### config.mk
export PLATFORM = asap7
export DESIGN_NAME = axi_burst_initiator
export DESIGN_NICKNAME = d
export VERILOG_FILES = /design/src/rtl/axi_ddr3_pkg.sv /design/src/rtl/axi_beat_packer.sv /design/src/rtl/axi_burst_initiator.sv
export SDC_FILE = /design/constraint.sdc
export NUM_CORES = 1
export LEC_CHECK = 0
export ABC_AREA = 1
export BUFFER_PORTS_ARGS = -buffer_cell BUFx2_ASAP7_75t_R
export CORE_MARGIN = 1
export CORE_UTILIZATION = 58
export CORNER = WC
export DETAILED_ROUTE_END_ITERATION = 10
export GPL_TIMING_DRIVEN = 0
export PLACE_DENSITY = 0.88
export SYNTH_ARGS = -nofsm -noshare
export SYNTH_HDL_FRONTEND = slang
export SYNTH_SLANG_ARGS = --single-unit
### constraint.sdc
# times in ps, capacitances in fF
create_clock -name clock -period 695 [get_ports clock]
set_input_delay 104.25 -clock clock [delete_from_list [all_inputs] [get_ports clock]]
set_output_delay 104.25 -clock clock [all_outputs]
set_load 5 [all_outputs]
### src/rtl/axi_ddr3_pkg.sv
// Shared AXI constants and FSM encoding for the axi_ddr3_lite initiator side.
package axi_ddr3_pkg;

    localparam logic [1:0] RespOkay   = 2'b00;
    localparam logic [1:0] RespExokay = 2'b01;
    localparam logic [1:0] RespSlverr = 2'b10;
    localparam logic [1:0] RespDecerr = 2'b11;

    localparam logic [3:0] AxiId        = 4'd0;
    localparam logic [1:0] AxiBurstIncr = 2'b01;

    // Wide enough that an over-long read burst cannot wrap before the error sticks.
    localparam int unsigned BeatCntW = 8;

    // AXI LEN field for one 128-bit transfer at the given data width.
    function automatic logic [7:0] axi_len(input int unsigned width);
        return 8'(128 / width - 1);
    endfunction

    typedef enum logic [2:0] {
        StIdle,
        StWaddr,
        StWdata,
        StWresp,
        StRaddr,
        StRdata,
        StDone
    } state_t;

endpackage

### src/rtl/axi_beat_packer.sv
// Splits a 128-bit word into WIDTH-bit write beats and gathers read beats back
// into a 128-bit word; owns the shared beat counter.
module axi_beat_packer
    import axi_ddr3_pkg::*;
#(
    parameter int unsigned WIDTH = 32
) (
    input  logic                  clock,
    input  logic                  reset,
    input  logic                  load,
    input  logic [127:0]          load_data,
    input  logic [15:0]           load_mask,
    input  logic                  w_advance,
    input  logic                  r_shift,
    input  logic [WIDTH-1:0]      r_data,
    output logic [WIDTH-1:0]      w_data,
    output logic [WIDTH/8-1:0]    w_strb,
    output logic                  w_last,
    output logic [BeatCntW-1:0]   beat_cnt,
    output logic [127:0]          r_word
);

    localparam int unsigned StrbW = WIDTH / 8;
    localparam logic [BeatCntW-1:0] LastBeat = BeatCntW'(axi_len(WIDTH));

    logic [127:0]          w_word_q;
    logic [15:0]           w_mask_q;
    logic                  w_last_q;
    logic [BeatCntW-1:0]   cnt_q;
    logic [BeatCntW-1:0]   cnt_inc;
    logic [127:0]          r_word_q;
    logic [127:0]          r_word_next;

    assign cnt_inc = cnt_q + BeatCntW'(1);

    // New beats enter at the top so beat 0 ends up in the low bits.
    always_comb begin
        r_word_next = r_word_q >> WIDTH;
        r_word_next[127 -: WIDTH] = r_data;
    end

    always_ff @(posedge clock) begin
        if (reset) begin
            w_word_q <= '0;
            w_mask_q <= '0;
            w_last_q <= 1'b0;
            cnt_q    <= '0;
            r_word_q <= '0;
        end else if (load) begin
            w_word_q <= load_data;
            w_mask_q <= load_mask;
            w_last_q <= (LastBeat == '0);
            cnt_q    <= '0;
        end else if (w_advance) begin
            w_word_q <= w_word_q >> WIDTH;
            w_mask_q <= w_mask_q >> StrbW;
            w_last_q <= (cnt_inc == LastBeat);
            cnt_q    <= cnt_inc;
        end else if (r_shift) begin
            r_word_q <= r_word_next;
            cnt_q    <= cnt_inc;
        end
    end

    assign w_data   = w_word_q[WIDTH-1:0];
    assign w_strb   = w_mask_q[StrbW-1:0];
    assign w_last   = w_last_q;
    assign beat_cnt = cnt_q;
    assign r_word   = r_word_q;

endmodule

### src/rtl/axi_burst_initiator.sv
// AXI4 initiator: one 128-bit store or fetch becomes a single INCR burst of
// 128/WIDTH beats; one transaction in flight, all outputs registered.
module axi_burst_initiator
    import axi_ddr3_pkg::*;
#(
    parameter int unsigned WIDTH = 32,
    parameter int unsigned ADDRS = 32
) (
    input  logic                clock,
    input  logic                reset,
    input  logic                req_valid_i,
    output logic                req_ready_o,
    input  logic                req_write_i,
    input  logic [ADDRS-1:0]    req_addr_i,
    input  logic [15:0]         req_mask_i,
    input  logic [127:0]        req_data_i,
    output logic                rsp_valid_o,
    output logic                rsp_error_o,
    output logic [127:0]        rsp_data_o,
    output logic                axi_awvalid_o,
    input  logic                axi_awready_i,
    output logic [ADDRS-1:0]    axi_awaddr_o,
    output logic                axi_wvalid_o,
    input  logic                axi_wready_i,
    output logic                axi_wlast_o,
    output logic [WIDTH/8-1:0]  axi_wstrb_o,
    output logic [WIDTH-1:0]    axi_wdata_o,
    input  logic                axi_bvalid_i,
    output logic                axi_bready_o,
    input  logic [1:0]          axi_bresp_i,
    output logic                axi_arvalid_o,
    input  logic                axi_arready_i,
    output logic [ADDRS-1:0]    axi_araddr_o,
    input  logic                axi_rvalid_i,
    output logic                axi_rready_o,
    input  logic                axi_rlast_i,
    input  logic [1:0]          axi_rresp_i,
    input  logic [WIDTH-1:0]    axi_rdata_i
);

    localparam logic [BeatCntW-1:0] LastBeat = BeatCntW'(axi_len(WIDTH));
    localparam logic [ADDRS-1:0]    LineMask = {{(ADDRS-4){1'b1}}, 4'b0000};

    state_t               state_q, state_d;
    logic                 err_q, err_d;
    logic [ADDRS-1:0]     addr_q;
    logic                 req_ready_q;
    logic                 awvalid_q;
    logic                 wvalid_q;
    logic                 bready_q;
    logic                 arvalid_q;
    logic                 rready_q;
    logic                 rsp_valid_q;

    logic                 load;
    logic                 w_advance;
    logic                 r_shift;
    logic                 w_last;
    logic [BeatCntW-1:0]  beat_cnt;

    always_comb begin
        state_d   = state_q;
        err_d     = err_q;
        load      = 1'b0;
        w_advance = 1'b0;
        r_shift   = 1'b0;

        unique case (state_q)
            StIdle: begin
                if (req_valid_i && req_ready_q) begin
                    load    = 1'b1;
                    err_d   = 1'b0;
                    state_d = req_write_i ? StWaddr : StRaddr;
                end
            end
            StWaddr: begin
                if (awvalid_q && axi_awready_i) begin
                    state_d = StWdata;
                end
            end
            StWdata: begin
                if (wvalid_q && axi_wready_i) begin
                    w_advance = 1'b1;
                    if (w_last) begin
                        state_d = StWresp;
                    end
                end
            end
            StWresp: begin
                if (bready_q && axi_bvalid_i) begin
                    if (axi_bresp_i != RespOkay) begin
                        err_d = 1'b1;
                    end
                    state_d = StDone;
                end
            end
            StRaddr: begin
                if (arvalid_q && axi_arready_i) begin
                    state_d = StRdata;
                end
            end
            StRdata: begin
                if (rready_q && axi_rvalid_i) begin
                    r_shift = 1'b1;
                    if (axi_rresp_i != RespOkay) begin
                        err_d = 1'b1;
                    end
                    if (axi_rlast_i) begin
                        // A short burst is an error; an over-long one was flagged already.
                        if (beat_cnt != LastBeat) begin
                            err_d = 1'b1;
                        end
                        state_d = StDone;
                    end else if (beat_cnt >= LastBeat) begin
                        err_d = 1'b1;
                    end
                end
            end
            StDone: begin
                state_d = StIdle;
            end
            default: begin
                state_d = StIdle;
            end
        endcase
    end

    // Handshake outputs are registered from the next state so each one is a flop.
    always_ff @(posedge clock) begin
        if (reset) begin
            state_q     <= StIdle;
            err_q       <= 1'b0;
            addr_q      <= '0;
            req_ready_q <= 1'b0;
            awvalid_q   <= 1'b0;
            wvalid_q    <= 1'b0;
            bready_q    <= 1'b0;
            arvalid_q   <= 1'b0;
            rready_q    <= 1'b0;
            rsp_valid_q <= 1'b0;
        end else begin
            state_q     <= state_d;
            err_q       <= err_d;
            if (load) begin
                addr_q <= req_addr_i & LineMask;
            end
            req_ready_q <= (state_d == StIdle);
            awvalid_q   <= (state_d == StWaddr);
            wvalid_q    <= (state_d == StWdata);
            bready_q    <= (state_d == StWresp);
            arvalid_q   <= (state_d == StRaddr);
            rready_q    <= (state_d == StRdata);
            rsp_valid_q <= (state_d == StDone);
        end
    end

    axi_beat_packer #(
        .WIDTH (WIDTH)
    ) u_packer (
        .clock     (clock),
        .reset     (reset),
        .load      (load),
        .load_data (req_data_i),
        .load_mask (req_mask_i),
        .w_advance (w_advance),
        .r_shift   (r_shift),
        .r_data    (axi_rdata_i),
        .w_data    (axi_wdata_o),
        .w_strb    (axi_wstrb_o),
        .w_last    (w_last),
        .beat_cnt  (beat_cnt),
        .r_word    (rsp_data_o)
    );

    assign req_ready_o   = req_ready_q;
    assign rsp_valid_o   = rsp_valid_q;
    assign rsp_error_o   = err_q;
    assign axi_awvalid_o = awvalid_q;
    assign axi_awaddr_o  = addr_q;
    assign axi_wvalid_o  = wvalid_q;
    assign axi_wlast_o   = w_last;
    assign axi_bready_o  = bready_q;
    assign axi_arvalid_o = arvalid_q;
    assign axi_araddr_o  = addr_q;
    assign axi_rready_o  = rready_q;

endmodule
# Word-level counts from Yosys, hierarchy flattened
# Index checks and enable logic that the tools add are counted.
# word_totals
wordCells,83
input_bits,222
output_inout_bits,237
regBits,320
# op_classes
reduce_logical,16
n_bitwise,2
magnitude_cmp,1
muxes,31
n_addsub,1
eq_ne,17
# op_table
operator,count
two-way mux 128 bit,2
two-way mux 16 bit,2
two-way mux 3 bit,9
case mux 3 bit (6 select lines),1
two-way mux 8 bit,2
== test 3 bit (second input constant),5
two-way mux 1 bit,14
== test 3 x 2 -> 1 bit (second input constant),4
adder 8 x 1 -> 8 bit (second input constant),1
== test 8 x 2 -> 1 bit (second input constant),1
greater-or-equal comparator 8 x 2 -> 1 bit (second input constant),1
!= test 2 bit (second input constant),4
!= test 8 x 2 -> 1 bit (second input constant),1
nonzero test 2 bit,4
== test 3 x 1 -> 1 bit (second input constant),2
logical AND 1 bit,6
logical NOT 3 bit,2
AND reduction 5 bit,1
case mux 1 bit (3 select lines),1
AND reduction 3 bit,1
nonzero test 3 bit,1
inverter 1 bit,2
OR reduction 2 bit,1

# Logic depth before layout (Yosys ltp)
# Gate-level depths: netlist of the first run.
# depth
depth_word,6
depth_mapped,10
depth_no_buf,9

# Modules after synthesis
# A second synthesis of the first run with hierarchy kept.
# unflattened
hier_cells,1865
area_unflattened_um2,227.113
# by_module_without_submodules
module,seq_area_each_um2,cells_each,area_per_inst_um2,n_inst
axi_beat_packer,81.940,1578,193.622,1
axi_burst_initiator,11.372,287,33.490,1

# Worst setup path before layout of the first run
# Ideal clock, no wire load.
# synth_path
kind,reg2reg
start,reg state_q[2]
end,reg u_packer.r_word_q[32] (netlist: u_packer.r_word[32])
setup_slack_ps,288.5
arrival_ps,377.6
period_less_slack_ps,406.5
required_time_ps,666.1
setup_ps,28.9
path_stages_with_launch,9
path_buffers,2
cell_sequence,DFFHQNx1 -> INVx2 -> NAND2x2 -> NOR2x2 -> NAND2x2 -> BUFx3 -> BUFx4f -> OA21x2 -> OA21x2
# synth_via
elab_chain_len,4
word_cells_on_any_way,9
cone_classes,eq/ne (2); mux (3); bitwise (2); reduce/logical (2)
# synth_lines
element,line_no,source
"start, declared",axi_burst_initiator.sv:44,"state_t state_q, state_d;"
"start signal, assigned",axi_burst_initiator.sv:131,state_q <= StIdle;
"start signal, assigned",axi_burst_initiator.sv:142,state_q <= state_d;
== test 3 x 2 -> 1 bit / logical NOT 3 bit (equally long branches),axi_burst_initiator.sv:68,unique case (state_q)
two-way mux 1 bit,axi_burst_initiator.sv:68,
inverter 1 bit (no source line),--,
AND reduction 3 bit (no source line) (*),--,
"end signal, assigned",axi_beat_packer.sv:60,r_word_q <= r_word_next;
"end, declared",axi_beat_packer.sv:31,logic [127:0] r_word_q;
# Every way passes the cells marked *; elsewhere a longest branch is shown, timed or not.
# A chain may end at the register's enable or synchronous reset.

# Worst setup path after layout of the first run
# layout_path
start,reg state_q[0]
end,reg u_packer.w_mask_q[10]
# layout_via
elab_chain_len,3
word_cells_on_any_way,6
cone_classes,eq/ne (1); mux (3); reduce/logical (2)
# layout_lines
element,line_no,source
== test 3 x 2 -> 1 bit / logical NOT 3 bit (equally long branches),axi_burst_initiator.sv:68,
two-way mux 1 bit,axi_burst_initiator.sv:68,
nonzero test 2 bit (no source line) / two-way mux 16 bit (equally long branches),--,
"end signal, assigned",axi_beat_packer.sv:51,w_mask_q <= load_mask;
"end signal, assigned",axi_beat_packer.sv:56,w_mask_q <= w_mask_q >> StrbW;
"end, declared",axi_beat_packer.sv:27,logic [15:0] w_mask_q;
# Several ways; a longest one is shown, not always the timed one.

==> out/qor.json, run 1 <==
{
  "clocking": {
    "clk_path_buf_depth": 3,
    "clock-sinks": 320,
    "cts.clk_slew.worst_paths_ps": 24,
    "h-tree-depth": 2,
    "cts_setup_buffers": 0,
    "post_cts_resized": 0,
    "cts_tree": "done",
    "ctsRootBufferMaster": "BUFx4_ASAP7_75t_R",
    "worst_skew_pair.late_latency_ps": 145,
    "cts-buffers-inserted": 39,
    "holdBufCountCts": 39
  },
  "logic_synthesis": {
    "synth.yosys.warnings": 1,
    "post_synthesis_share_of_cell_area_spent_on_full_adders_half_adders_and_majority_gates_pct": 0,
    "synth_area_leader_cell": "DFFHQNx1_ASAP7_75t_R",
    "post-synth-top-area-fraction_pct": 44.8,
    "post_synth_instance_area_um2": 208,
    "most_common_cell_in_the_synthesized_netlist": "OA21x2_ASAP7_75t_R",
    "synth_seq_area_share_pct": 44.8,
    "synth.avg_cell_area_um2": 0.125,
    "yosys-top-cells-count": "419 x OA21x2_ASAP7_75t_R, 324 x INVx1_ASAP7_75t_R, 320 x DFFHQNx1_ASAP7_75t_R",
    "dominantRegCellSynth": "DFFHQNx1_ASAP7_75t_R",
    "yosys.area_share.simple_pct": 9.44,
    "post_synth_xor_area_fraction_pct": 0.308,
    "synth-seq-cells": 320,
    "syn_inst": 1668,
    "synth_compound_area_share_pct": 30.6,
    "yosys-top-cells-area": "DFFHQNx1_ASAP7_75t_R 45%, OA21x2_ASAP7_75t_R 21%, INVx1_ASAP7_75t_R 6.8%",
    "synthArstFlopShare_pct": 0,
    "synth_comb_area_leader": "compound AO/OA/AOI/OAI gates",
    "synth_cell_types": 30
  },
  "placement": {
    "gp_congestion": 0.619,
    "post_placement_cell_count": 2258,
    "placed_cell_area_um2": 245,
    "portBuffers": 445,
    "detailedPlacementHpwl_mm": 4.45
  },
  "final_layout": {
    "area_growth_pct": 23.9,
    "multi_input_comb_area_um2": 84.1,
    "antenna_cells_inserted": 0,
    "sequential_cell_area_um2": 93.3,
    "final_layout_size_suffix_gt1_share_pct": 54.1,
    "final_cell_count_no_fill": 2367,
    "nets": 2422,
    "finish.instance_area_um2": 258,
    "layout.filler_cells": 1636
  },
  "setup_path": {
    "endpoint_kind": "register",
    "setup.worst_path.start_class": "register",
    "r2r_setup_slack_ps": 220,
    "timing.critical_path.required_ps": 805,
    "critPathArrivalTime_ps": 585,
    "crit_path_max_fanout": 10,
    "timing_worst_setup_path_type": "register to register"
  },
  "job": {
    "maxCapViolCount": 0
  },
  "sta": {
    "fin_crit_ps": 475,
    "setup_violations": 0,
    "rsz0062_at_grt": "false",
    "report.final.hold_viol_count": 0,
    "tightestPinTransition_ps": 108,
    "fin_setup_tns_ps": 0,
    "maxSlewHeadroom_pct": 66.3,
    "fin_crit_sh_pct": 68.4,
    "max_freq_ghz": 2.10,
    "drv_slew": 0,
    "finalHoldWorstSlack_ps": 18.5,
    "final.setup_skew_ps": 12.9
  },
  "floorplan": {
    "core_area_um2": 352,
    "number_of_i_o_pins": 459,
    "floorplan.die.width_um": 20.9,
    "fp.dieH_um": 20.9,
    "standard_cell_rows": 69,
    "die_area_um2": 439,
    "starting_utilization_of_the_core_area_pct": 59.1
  },
  "global_route": {
    "grt_use_total_pct": 15.1,
    "globalRouteOverflowTotal": 0,
    "global_route.peak_usage_layer": "M2",
    "grt_max_degree": 12,
    "grt.m2_usage_pct": 31.9,
    "grt_pass1_wl_mm": 8.40,
    "first_global_vias": 15800,
    "grt_util_m4_pct": 6.51,
    "grt_util_m3_pct": 31.3
  },
  "route": {
    "drt-initial-drc-count": 247,
    "viasPerCell": 7.39,
    "routed_wl_mm": 5.70,
    "wl_per_cell_um": 2.41,
    "dr_total_vias": 17500,
    "antenna_violating_nets_post_route": 0,
    "route.detailed.drc": 0,
    "detailedRoute.firstPassIterationCount": 6
  },
  "outcome": {
    "status": "completed"
  },
  "power_and_ir_drop": {
    "vdd_ir_drop_max_v": 0.00150,
    "p_leak_uw": 3.69,
    "power.density_cell_area_nw_per_um2": 3880,
    "sum_of_internal_switching_and_leakage_power_uw": 1000
  },
  "min_path": {
    "min_path_type": "primary input to register"
  }
}
==> through the flow <==
| stage | util [%] | setup slack (ps) |
|---|---|---|
| 6_report | 73.3 | 220 |
| 5_1_grt | 73.3 | 206 |
| 4_1_cts | 73.3 | 224 |
| 3_5_place_dp | 69.6 | 233 |
| 3_3_place_gp | 69.6 | 237 |
| 2_1_floorplan | - | 289 |
==> state kept, by name (all words and copies together), names as in the netlist, 3 cells and up <==
| signal | count |
|---|---|
| u_packer.beat_cnt | 8 |
| u_packer.w_word_q | 128 |
| state_q | 3 |
| u_packer.w_mask_q | 16 |
| u_packer.r_word | 128 |
| axi_araddr_o | 28 |
==> cell families after synthesis <==
group / count (synthesis)
and+or+nand+nor: 213
buffers and inverters: 540
AOI/OAI and AO/OA: 590
DFF: 320
xor gates and xnor gates: 4
other: 1
==> layout by cell type, fill, tap and decap left out, types with 9 or more instances in the layout <==
cell type / count
AND3x1_ASAP7_75t_R: 109
AO32x1_ASAP7_75t_R: 105
AOI21x1_ASAP7_75t_R: 9
AOI22x1_ASAP7_75t_R: 41
BUFx2_ASAP7_75t_R: 661
BUFx3_ASAP7_75t_R: 35
BUFx4f_ASAP7_75t_R: 18
BUFx8_ASAP7_75t_R: 35
DFFHQNx1_ASAP7_75t_R: 320
INVx1_ASAP7_75t_R: 324
NAND2x1_ASAP7_75t_R: 21
NOR2x1_ASAP7_75t_R: 58
OA21x2_ASAP7_75t_R: 419
OAI21x1_ASAP7_75t_R: 10
==> final cells by class <==
| type | count | area share [%] |
|---|---|---|
| tap | 138 | 1.56 |
| inverter | 333 | 5.71 |
| buffer | 207 | 6.25 |
| clock buffer | 69 | 3.87 |
| tie | 8 | 0.136 |
| clock inverter | 1 | 0.0283 |
| multi-input combinational | 807 | 32.6 |
| sequential | 320 | 36.2 |
| timing repair buffer | 484 | 13.7 |
==> routing by layer <==
layer | share of wire, % | wire, µm | vias up
M2 | 31 | 1760 | 8972
M5 | 4.6 | 265 | 4
M3 | 47 | 2700 | 1714
M1 | - | - | 6514
M6 | 0.070 | 4 | 0
M7 | 0 | 0 | -
M4 | 17 | 977 | 299
==> power by group <==
part	internal [µW]	leakage, µW	switching (µW)
Sequential	458	0.822	5.07
Combinational	81.8	2.69	95.4
Clock	205	0.181	151
Total	745	3.69	251
==> worst paths after layout <==
path                                                    startpoint                            endpoint  cells after the start
worst max register to register               state_q[0]$_SDFF_PP0_  u_packer.w_mask_q[10]$_SDFFE_PP0P_                      8
worst min register to register  u_packer.w_mask_q[13]$_SDFFE_PP0P_  u_packer.w_mask_q[13]$_SDFFE_PP0P_                      3
worst max-delay path                         state_q[0]$_SDFF_PP0_  u_packer.w_mask_q[10]$_SDFFE_PP0P_                      8
worst min-delay path                                axi_rdata_i[9]   u_packer.r_word[105]$_SDFFE_PP0P_                      3
==> critical path, stage by stage (launching register included) <==
cell and delay [ps]:
DFFHQNx1_ASAP7_75t_R 113, AND3x4_ASAP7_75t_R 75, NAND2x2_ASAP7_75t_R 27, INVx2_ASAP7_75t_R 28, NOR2x1_ASAP7_75t_R 39, BUFx3_ASAP7_75t_R 64
BUFx6f_ASAP7_75t_R 49, AOI22x1_ASAP7_75t_R 23, AOI21x1_ASAP7_75t_R 21
(Power assumes the default switching activity.)
==> inputs of run 2 (changes only) <==
ABC_AREA = 0   (was 1)
CORE_UTILIZATION = 49   (was 58)
PLACE_DENSITY = 0.79   (was 0.88)
clock period = 420 ps   (was 695 ps; I/O delays follow)
==> run 2 against run 1 <==
The flow now finishes with violations (setup timing); highest routed layer is now M7; synthesized area grew 3.4%; maximum frequency rose by 7.2%; sequential share of layout area is 4.6 points lower; final cell count is 14% higher; core utilization fell by 5.2 points.
==> out/qor.json, run 2 <==
{
  "outcome": {
    "status": "finished, violations left",
    "failed_checks": "setup timing"
  },
  "floorplan": {
    "core_area": {"value": 434, "unit": "µm²", "change": "+23%"},
    "starting_utilization_of_the_core_area": {"value": 49.6, "unit": "%", "change": "-9.6 points"},
    "number_of_i_o_pins": {"value": 459, "change": "unchanged"},
    "fp.dieH": {"value": 23.0, "unit": "µm", "change": "+9.6%"},
    "floorplan.die.width": {"value": 23.0, "unit": "µm", "change": "+9.6%"},
    "die_area": {"value": 527, "unit": "µm²", "change": "+20%"},
    "standard_cell_rows": {"value": 77, "change": "+12%"}
  },
  "sta": {
    "fin_crit_sh": {"value": 106, "unit": "%", "change": "+37 points"},
    "setup_violations": {"value": 242, "change": "+242"},
    "layout_setup_ws": {"value": -23.6, "unit": "ps", "change": "-243 ps"},
    "final.setup_skew": {"value": 14.3, "unit": "ps", "change": "+1.38 ps"},
    "drv_slew": {"value": 0, "change": "unchanged"},
    "fin_crit": {"value": 444, "unit": "ps", "change": "-31.8 ps"},
    "rsz0062_at_grt": "true",
    "max_freq": {"value": 2.25, "unit": "GHz", "change": "+7.2%"},
    "report.final.hold_viol_count": {"value": 0, "change": "unchanged"},
    "tightestPinTransition": {"value": 93.7, "unit": "ps", "change": "-14.1 ps"},
    "fin_setup_tns": {"value": -2881, "unit": "ps", "change": "-2881 ps"},
    "maxSlewHeadroom": {"value": 70.7, "unit": "%", "change": "+4.4 points"}
  },
  "route": {
    "routed_wl": {"value": 6.41, "unit": "mm", "change": "+13%"},
    "drt-initial-drc-count": {"value": 461, "change": "+87%"},
    "antenna_violating_nets_post_route": {"value": 0, "change": "unchanged"},
    "route.detailed.drc": {"value": 0, "change": "unchanged"},
    "detailedRoute.firstPassIterationCount": {"value": 6, "change": "unchanged"},
    "dr_total_vias": {"value": 18500, "change": "+5.7%"},
    "wl_per_cell": {"value": 2.38, "unit": "µm", "change": "-1.3%"},
    "viasPerCell": {"value": 6.86, "change": "-7.2%"}
  },
  "setup_path": {
    "timing_worst_setup_path_type": "register to register",
    "critical_path.max_stage_delay": {"value": 85, "unit": "ps", "change": "-28 ps"},
    "cp.buffers_inverters": {"value": 6, "change": "+3"},
    "worst_path_dominant_cell_family": "buffers and inverters",
    "worst_r2r_startpoint": "state_q[1]$_SDFF_PP0_",
    "endpoint_kind": "register",
    "critPathArrivalTime": {"value": 582, "unit": "ps", "change": "-3 ps"},
    "crit_path_max_fanout": {"value": 9, "change": "-1"},
    "worstSetupStartpoint": "state_q[1]$_SDFF_PP0_",
    "timing.critical_path.required": {"value": 559, "unit": "ps", "change": "-246 ps"},
    "cp_common_cell": "BUFx6f_ASAP7_75t_R",
    "crit_path_cell_trace": "BUFx6f, BUFx3, BUFx6f, AND5x2, BUFx6f, BUFx2, NAND2x1, OA211x2, BUFx2",
    "timing.critical_path.slowest_stage_cell": "AND5x2_ASAP7_75t_R",
    "setup.worst_path.start_class": "register"
  },
  "final_layout": {
    "finish.utilization": {"value": 68.0, "unit": "%", "change": "-5.2 points"},
    "nets": {"value": 2740, "change": "+13%"},
    "area_growth_pct": 37.3,
    "layout.cells.most_common": "BUFx2_ASAP7_75t_R",
    "layout_common_cells": "945 x BUFx2_ASAP7_75t_R, 320 x DFFHQNx1_ASAP7_75t_R, 282 x INVx1_ASAP7_75t_R",
    "sequential_cell_area": {"value": 93.3, "unit": "µm²", "change": "unchanged"},
    "multi_input_comb_area": {"value": 85.6, "unit": "µm²", "change": "+1.8%"},
    "final_layout_size_suffix_gt1_share": {"value": 62.2, "unit": "%", "change": "+8.1 points"},
    "antenna_cells_inserted": {"value": 0, "change": "unchanged"},
    "layout.filler_cells": {"value": 1894, "change": "+16%"}
  },
  "power_and_ir_drop": {
    "power.density_cell_area": {"value": 5690, "unit": "nW/µm²", "change": "+47%"},
    "p_leak": {"value": 4.67, "unit": "µW", "change": "+27%"},
    "vdd_ir_drop_max": {"value": 0.00339, "unit": "V", "change": "+130%"}
  },
  "logic_synthesis": {
    "synth.yosys.warnings": {"value": 1, "change": "unchanged"},
    "synth_seq_area_share": {"value": 43.3, "unit": "%", "change": "-1.5 points"},
    "synth_cell_types": {"value": 32, "change": "+6.7%"},
    "synth-seq-cells": {"value": 320, "change": "unchanged"},
    "post-synth-top-area-fraction": {"value": 43.3, "unit": "%", "change": "-1.5 points"},
    "dominantRegCellSynth": "DFFHQNx1_ASAP7_75t_R",
    "synth.avg_cell_area": {"value": 0.123, "unit": "µm²", "change": "-1.1%"},
    "yosys-top-cells-area": "DFFHQNx1_ASAP7_75t_R 43%, BUFx2_ASAP7_75t_R 10%, OA211x2_ASAP7_75t_R 8.7%",
    "syn_inst": {"value": 1744, "change": "+4.6%"},
    "yosys-top-cells-count": "320 x DFFHQNx1_ASAP7_75t_R, 296 x BUFx2_ASAP7_75t_R, 282 x INVx1_ASAP7_75t_R",
    "synth_area_leader_cell": "DFFHQNx1_ASAP7_75t_R",
    "synthArstFlopShare": {"value": 0, "unit": "%", "change": "unchanged"},
    "post_synth_instance_area": {"value": 215, "unit": "µm²", "change": "+3.4%"},
    "most_common_cell_in_the_synthesized_netlist": "DFFHQNx1_ASAP7_75t_R"
  },
  "global_route": {
    "globalRouteOverflowTotal": {"value": 0, "change": "unchanged"},
    "grt_pass1_wl": {"value": 9.05, "unit": "mm", "change": "+7.8%"},
    "grt_max_degree": {"value": 12, "change": "unchanged"},
    "first_global_vias": {"value": 16900, "change": "+7.1%"},
    "grt_use_total": {"value": 13.5, "unit": "%", "change": "-1.6 points"}
  },
  "min_path": {
    "min_path_type": "primary input to register",
    "hold_path_startpoint": "req_data_i[0]"
  },
  "clocking": {
    "ctsRootBufferMaster": "BUFx4_ASAP7_75t_R",
    "clk_path_buf_depth": {"value": 3, "change": "unchanged"},
    "cts_tree": "done",
    "cts.clk_slew.worst_paths": {"value": 24, "unit": "ps", "change": "about the same"},
    "worst_skew_pair.late_latency": {"value": 148, "unit": "ps", "change": "+3 ps"},
    "h-tree-depth": {"value": 2, "change": "unchanged"},
    "clock-sinks": {"value": 320, "change": "unchanged"},
    "cts-buffers-inserted": {"value": 39, "change": "unchanged"}
  },
  "placement": {
    "gp_congestion": {"value": 0.596, "change": "-3.7%"},
    "portBuffers": {"value": 445, "change": "unchanged"},
    "detailedPlacementHpwl": {"value": 4.35, "unit": "mm", "change": "-2.3%"}
  },
  "job": {
    "maxCapViolCount": {"value": 0, "change": "unchanged"}
  }
}
-- run 2: cell count changes after synthesis, moves of 33 or more --
cell,previous run,this run
AND2x2_ASAP7_75t_R,5,117
AND3x1_ASAP7_75t_R,109,15
AO21x1_ASAP7_75t_R,5,41
AO221x1_ASAP7_75t_R,0,33
AO22x1_ASAP7_75t_R,0,73
AO32x1_ASAP7_75t_R,105,0
BUFx2_ASAP7_75t_R,165,296
INVx1_ASAP7_75t_R,324,282
NAND2x1_ASAP7_75t_R,21,106
OA211x2_ASAP7_75t_R,1,161
OA21x2_ASAP7_75t_R,419,42
OR2x2_ASAP7_75t_R,0,63
-- run 2: worst paths after layout --
path                                        to  slack (ps)  cells after the start
min          u_packer.w_word_q[0]$_SDFFE_PP0P_          11                      4
max reg2reg   u_packer.r_word[19]$_SDFFE_PP0P_         -24                      9
max           u_packer.r_word[19]$_SDFFE_PP0P_         -24                      9
min reg2reg  u_packer.beat_cnt[7]$_SDFFE_PP0P_         104                      2
-- run 2: timing repair --
action	in CTS	in global routing
endpoints found under the hold margin	151	49
hold buffers	222	50
cloned	10	17
setup buffers	10	26
gates resized for setup	155	181
pin swaps	13	72
setup endpoints to repair	297	305
-- run 2: layer usage --
layer  vias up  share of wire (%)  routed length [µm]  GRT usage, %
M1        6950                  -                   -             -
M2        9545                 32                2070          29.2
M3        1644                 49                3110          27.4
M4         362                 14                 899          4.96
M5           4                5.1                 324          4.23
M6           2                  0                   0             0
M7           -              0.062                   4         0.170
-- run 2: kinds of logic (layout without fill, tap and decap cells) --
group           count (synthesis)  in the layout  synth area share [%]
compound gates                396            396                  22.1
xor+xnor                        4              4                 0.305
buf+inv                       628           1419                  17.9
flops                         320            320                  43.3
other cells                     1              8                0.0203
simple gates                  395            396                  16.3
-- run 2: where the power goes --
group	internal, µW	switching, µW
clock network	322	252
registers	757	11.2
logic	176	158
-- run 2: area by class of cell --
cell class | instances | area share (%)
Tap cell | 154 | 1.52
Clock buffer | 65 | 3.18
Buffer | 291 | 9.89
Sequential cell | 320 | 31.6
Timing Repair Buffer | 778 | 20.5
Multi-Input combinational cell | 796 | 28.9
Tie cell | 8 | 0.118
Inverter | 284 | 4.24
Clock inverter | 1 | 0.0395
-- run 2: through the flow --
stage / hold slack (ps) / cell area (µm²) / total power (µW) / cells / worst slack, ps
2_1_floorplan: 74.3 / 216 / 979 / 1751 / -1.74
3_3_place_gp: 100 / 253 / 1050 / 2350 / -36.1
3_5_place_dp: 103 / 253 / 1050 / 2350 / -39.6
4_1_cts: -26.7 / 285 / 1650 / 2658 / -24.1
5_1_grt: -0.349 / 296 / 1720 / 2697 / -32.8
6_report: 11.4 / 296 / 1680 / 2697 / -23.6
-- run 2: worst register-to-register path, stage by stage (launching register included) --
cell and delay, ps:
DFFHQNx1_ASAP7_75t_R 80, BUFx6f_ASAP7_75t_R 37, BUFx3_ASAP7_75t_R 30, BUFx6f_ASAP7_75t_R 23, AND5x2_ASAP7_75t_R 85, BUFx6f_ASAP7_75t_R 52
BUFx2_ASAP7_75t_R 34, NAND2x1_ASAP7_75t_R 12, OA211x2_ASAP7_75t_R 53, BUFx2_ASAP7_75t_R 30
==> inputs of run 3 (changes only) <==
PLACE_DENSITY = 0.78   (was 0.79)
SYNTH_HIERARCHICAL = 1   (was not set)
SYNTH_MINIMUM_KEEP_SIZE = 0   (was not set)
==> run 3 against run 2 <==
The run still ends with setup timing unresolved; die area up 4.9%; critical path depth up 2; largest power group unchanged; power down 4.0%; clock skew down 1.1 ps; core utilization down 4.3 points.
==> out/qor.json, run 3 <==
{
  "outcome": {
    "status": "finished, violations left",
    "failed_checks": "setup timing"
  },
  "sta": {
    "finalHoldWorstSlack": {"value": 1.85, "unit": "ps", "change": "-9.58 ps"},
    "rsz0062_at_grt": "true",
    "setup_violations": {"value": 292, "change": "+21%"},
    "drv_slew": {"value": 0, "change": "unchanged"},
    "tightestPinTransition": {"value": 103, "unit": "ps", "change": "+9.77 ps"},
    "maxSlewHeadroom": {"value": 67.7, "unit": "%", "change": "-3.1 points"},
    "fin_crit_sh": {"value": 119, "unit": "%", "change": "+13 points"},
    "max_freq": {"value": 2.01, "unit": "GHz", "change": "-11%"},
    "final.setup_skew": {"value": 13.2, "unit": "ps", "change": "-1.05 ps"},
    "layout_setup_ws": {"value": -78.6, "unit": "ps", "change": "-55.0 ps"},
    "fin_crit": {"value": 499, "unit": "ps", "change": "+55.0 ps"},
    "fin_setup_tns": {"value": -16790, "unit": "ps", "change": "-13909 ps"},
    "report.final.hold_viol_count": {"value": 0, "change": "unchanged"}
  },
  "clocking": {
    "worst_skew_pair.late_latency": {"value": 128, "unit": "ps", "change": "-20 ps"},
    "clk_path_buf_depth": {"value": 3, "change": "unchanged"},
    "cts.clk_slew.worst_paths": {"value": 23, "unit": "ps", "change": "about the same"},
    "cts_tree": "done",
    "h-tree-depth": {"value": 1, "change": "-1"},
    "cts-buffers-inserted": {"value": 19, "change": "-51%"},
    "ctsRootBufferMaster": "BUFx8_ASAP7_75t_R",
    "clock-sinks": {"value": 320, "change": "unchanged"}
  },
  "setup_path": {
    "setup.worst_path.start_class": "register",
    "timing_worst_setup_path_type": "register to register",
    "critPathArrivalTime": {"value": 617, "unit": "ps", "change": "+34 ps"},
    "critical_path.max_stage_delay": {"value": 80, "unit": "ps", "change": "-5 ps"},
    "endpoint_kind": "register",
    "crit_path_max_fanout": {"value": 10, "change": "+1"},
    "timing.critical_path.required": {"value": 538, "unit": "ps", "change": "-21 ps"},
    "cp_common_cell": "BUFx3_ASAP7_75t_R",
    "timing.critical_path.slowest_stage_cell": "DFFHQNx1_ASAP7_75t_R",
    "crit_path_cell_trace": "BUFx6f, NAND2x2, OR4x1, INVx2, BUFx12f, BUFx3, INVx8, AND3x4, BUFx3, OA211x2, BUFx2"
  },
  "floorplan": {
    "starting_utilization_of_the_core_area": {"value": 49.6, "unit": "%", "change": "about the same"},
    "standard_cell_rows": {"value": 79, "change": "+2.6%"},
    "number_of_i_o_pins": {"value": 459, "change": "unchanged"},
    "core_area": {"value": 457, "unit": "µm²", "change": "+5.2%"},
    "floorplan.die.width": {"value": 23.5, "unit": "µm", "change": "+2.4%"},
    "fp.dieH": {"value": 23.5, "unit": "µm", "change": "+2.4%"},
    "die_area": {"value": 553, "unit": "µm²", "change": "+4.9%"}
  },
  "logic_synthesis": {
    "post_synth_instance_area": {"value": 227, "unit": "µm²", "change": "+5.3%"},
    "post-synth-top-area-fraction": {"value": 41.1, "unit": "%", "change": "-2.2 points"},
    "yosys-top-cells-count": "320 x DFFHQNx1_ASAP7_75t_R, 266 x OA211x2_ASAP7_75t_R, 257 x INVx1_ASAP7_75t_R",
    "synth_seq_area_share": {"value": 41.1, "unit": "%", "change": "-2.2 points"},
    "synth-seq-cells": {"value": 320, "change": "unchanged"},
    "dominantRegCellSynth": "DFFHQNx1_ASAP7_75t_R",
    "most_common_cell_in_the_synthesized_netlist": "DFFHQNx1_ASAP7_75t_R",
    "synthArstFlopShare": {"value": 0, "unit": "%", "change": "unchanged"},
    "synth_cell_types": {"value": 32, "change": "unchanged"},
    "yosys-top-cells-area": "DFFHQNx1_ASAP7_75t_R 41%, OA211x2_ASAP7_75t_R 14%, NAND2x1_ASAP7_75t_R 9.5%",
    "synth.yosys.warnings": {"value": 33, "change": "+32"},
    "synth.avg_cell_area": {"value": 0.121, "unit": "µm²", "change": "-1.6%"},
    "synth_area_leader_cell": "DFFHQNx1_ASAP7_75t_R",
    "syn_inst": {"value": 1867, "change": "+7.1%"}
  },
  "final_layout": {
    "layout_common_cells": "794 x BUFx2_ASAP7_75t_R, 320 x DFFHQNx1_ASAP7_75t_R, 266 x OA211x2_ASAP7_75t_R",
    "layout.filler_cells": {"value": 2261, "change": "+19%"},
    "nets": {"value": 2756, "change": "+0.58%"},
    "area_growth_pct": 28.6,
    "final_layout_size_suffix_gt1_share": {"value": 60.1, "unit": "%", "change": "-2.1 points"},
    "layout.cells.most_common": "BUFx2_ASAP7_75t_R",
    "finish.utilization": {"value": 63.8, "unit": "%", "change": "-4.3 points"},
    "antenna_cells_inserted": {"value": 0, "change": "unchanged"}
  },
  "route": {
    "routed_wl": {"value": 5.85, "unit": "mm", "change": "-8.9%"},
    "antenna_violating_nets_post_route": {"value": 0, "change": "unchanged"},
    "viasPerCell": {"value": 6.71, "change": "-2.2%"},
    "dr_total_vias": {"value": 18100, "change": "-2.0%"},
    "m2_length": {"value": 2.16, "unit": "mm", "change": "+4.0%"},
    "wl_m4": {"value": 650, "unit": "µm", "change": "-28%"},
    "wl_per_cell": {"value": 2.16, "unit": "µm", "change": "-9.0%"},
    "route.detailed.drc": {"value": 0, "change": "unchanged"},
    "m3RoutedLength": {"value": 2.71, "unit": "mm", "change": "-13%"},
    "drt-initial-drc-count": {"value": 304, "change": "-34%"},
    "detailedRoute.firstPassIterationCount": {"value": 4, "change": "-2"}
  },
  "global_route": {
    "first_global_vias": {"value": 17200, "change": "+1.8%"},
    "globalRouteOverflowTotal": {"value": 0, "change": "unchanged"},
    "grt_use_total": {"value": 12.3, "unit": "%", "change": "-1.2 points"},
    "grt_max_degree": {"value": 25, "change": "+13"},
    "grt_pass1_wl": {"value": 8.86, "unit": "mm", "change": "-2.1%"}
  },
  "min_path": {
    "min_path_type": "primary input to register"
  },
  "placement": {
    "gp_congestion": {"value": 0.591, "change": "-0.84%"},
    "portBuffers": {"value": 446, "change": "+0.22%"},
    "detailedPlacementHpwl": {"value": 4.54, "unit": "mm", "change": "+4.5%"}
  },
  "power_and_ir_drop": {
    "vdd_ir_drop_max": {"value": 0.00467, "unit": "V", "change": "+38%"},
    "p_leak": {"value": 4.86, "unit": "µW", "change": "+3.9%"},
    "power.density_cell_area": {"value": 5530, "unit": "nW/µm²", "change": "-2.7%"}
  },
  "job": {
    "maxCapViolCount": {"value": 0, "change": "unchanged"}
  }
}
==> run 3: final cells by class <==
| class | instances | area [µm²] | share of cell area [%] |
|---|---|---|---|
| Buffer | 345 | 32.9 | 11.3 |
| Clock buffer | 27 | 7.41 | 2.54 |
| Clock inverter | 4 | 0.583 | 0.200 |
| Inverter | 259 | 11.5 | 3.94 |
| Multi-Input combinational cell | 930 | 92.1 | 31.6 |
| Sequential cell | 320 | 93.3 | 32.0 |
| Tap cell | 158 | 4.61 | 1.58 |
| Tie cell | 8 | 0.350 | 0.120 |
| Timing Repair Buffer | 651 | 48.9 | 16.8 |
==> run 3: timing repair <==
| action | CTS | global route |
|---|---|---|
| resized for setup | 75 | 51 |
| endpoints found under the setup margin | 291 | 296 |
| hold buffers | 176 | 6 |
| endpoints found under the hold margin | 148 | 6 |
| cloned | 6 | 3 |
| pin swaps | 2 | 4 |
| setup buffers | 11 | 4 |
==> run 3: kinds of logic (layout without fill, tap and decap cells) <==
logic type,count (synthesis),in the layout,share of synthesized area [%]
and+or+nand+nor,500,500,19.4
DFF,320,320,41.1
buffers and inverters,616,1286,18.3
xor gates and xnor gates,5,5,0.354
other,1,8,0.0193
AOI/OAI and AO/OA,425,425,20.7
==> run 3: worst max-delay path, delay by kind of cell (launching register included) <==
| kind | cells | cell delay (ps) |
|---|---|---|
| DFF | 1 | 80 |
| buffers and inverters | 7 | 216 |
| AOI/OAI and AO/OA | 1 | 53 |
| and+or+nand+nor | 3 | 135 |
==> run 3: report_power, final <==
group	leakage, µW	internal [µW]	total [µW]	switching, µW
sequential	0.822	758	771	12.8
combinational	3.87	154	299	142
clock	0.166	296	544	248
==> run 3: layer usage <==
layer | share of wire (%) | vias up | GRT usage [%]
M1 | - | 7100 | -
M3 | 46 | 1280 | 24.7
M6 | 0 | 0 | 0
M7 | 0 | - | 0
M2 | 37 | 9452 | 27.7
M4 | 11 | 298 | 3.70
M5 | 5.6 | 2 | 4.20
==> run 3: per-stage QoR <==
| step | instances | cell area, µm² | total power (µW) | worst slack (ps) |
|---|---|---|---|---|
| after CTS | 2700 | 290 | 1610 | -87.1 |
| after global routing | 2702 | 292 | 1650 | -91.7 |
| after detailed placement | 2478 | 264 | 1060 | -196 |
| final | 2702 | 292 | 1610 | -78.6 |
| after floorplan | 1874 | 227 | 990 | -108 |
| after global placement | 2478 | 264 | 1060 | -198 |
==> run 3: path summary, 6_finish.rpt <==
check	startpoint	endpoint	slack [ps]	cells after the start
setup / recovery	state_q[0]$_SDFF_PP0_	u_packer/r_word[106]$_SDFFE_PP0P_	-79	11
hold / removal	req_data_i[100]	u_packer/w_word_q[100]$_SDFFE_PP0P_	2	4
setup reg to reg	state_q[0]$_SDFF_PP0_	u_packer/r_word[106]$_SDFFE_PP0P_	-79	11
hold reg to reg	u_packer/w_word_q[102]$_SDFFE_PP0P_	u_packer/w_word_q[102]$_SDFFE_PP0P_	100	2
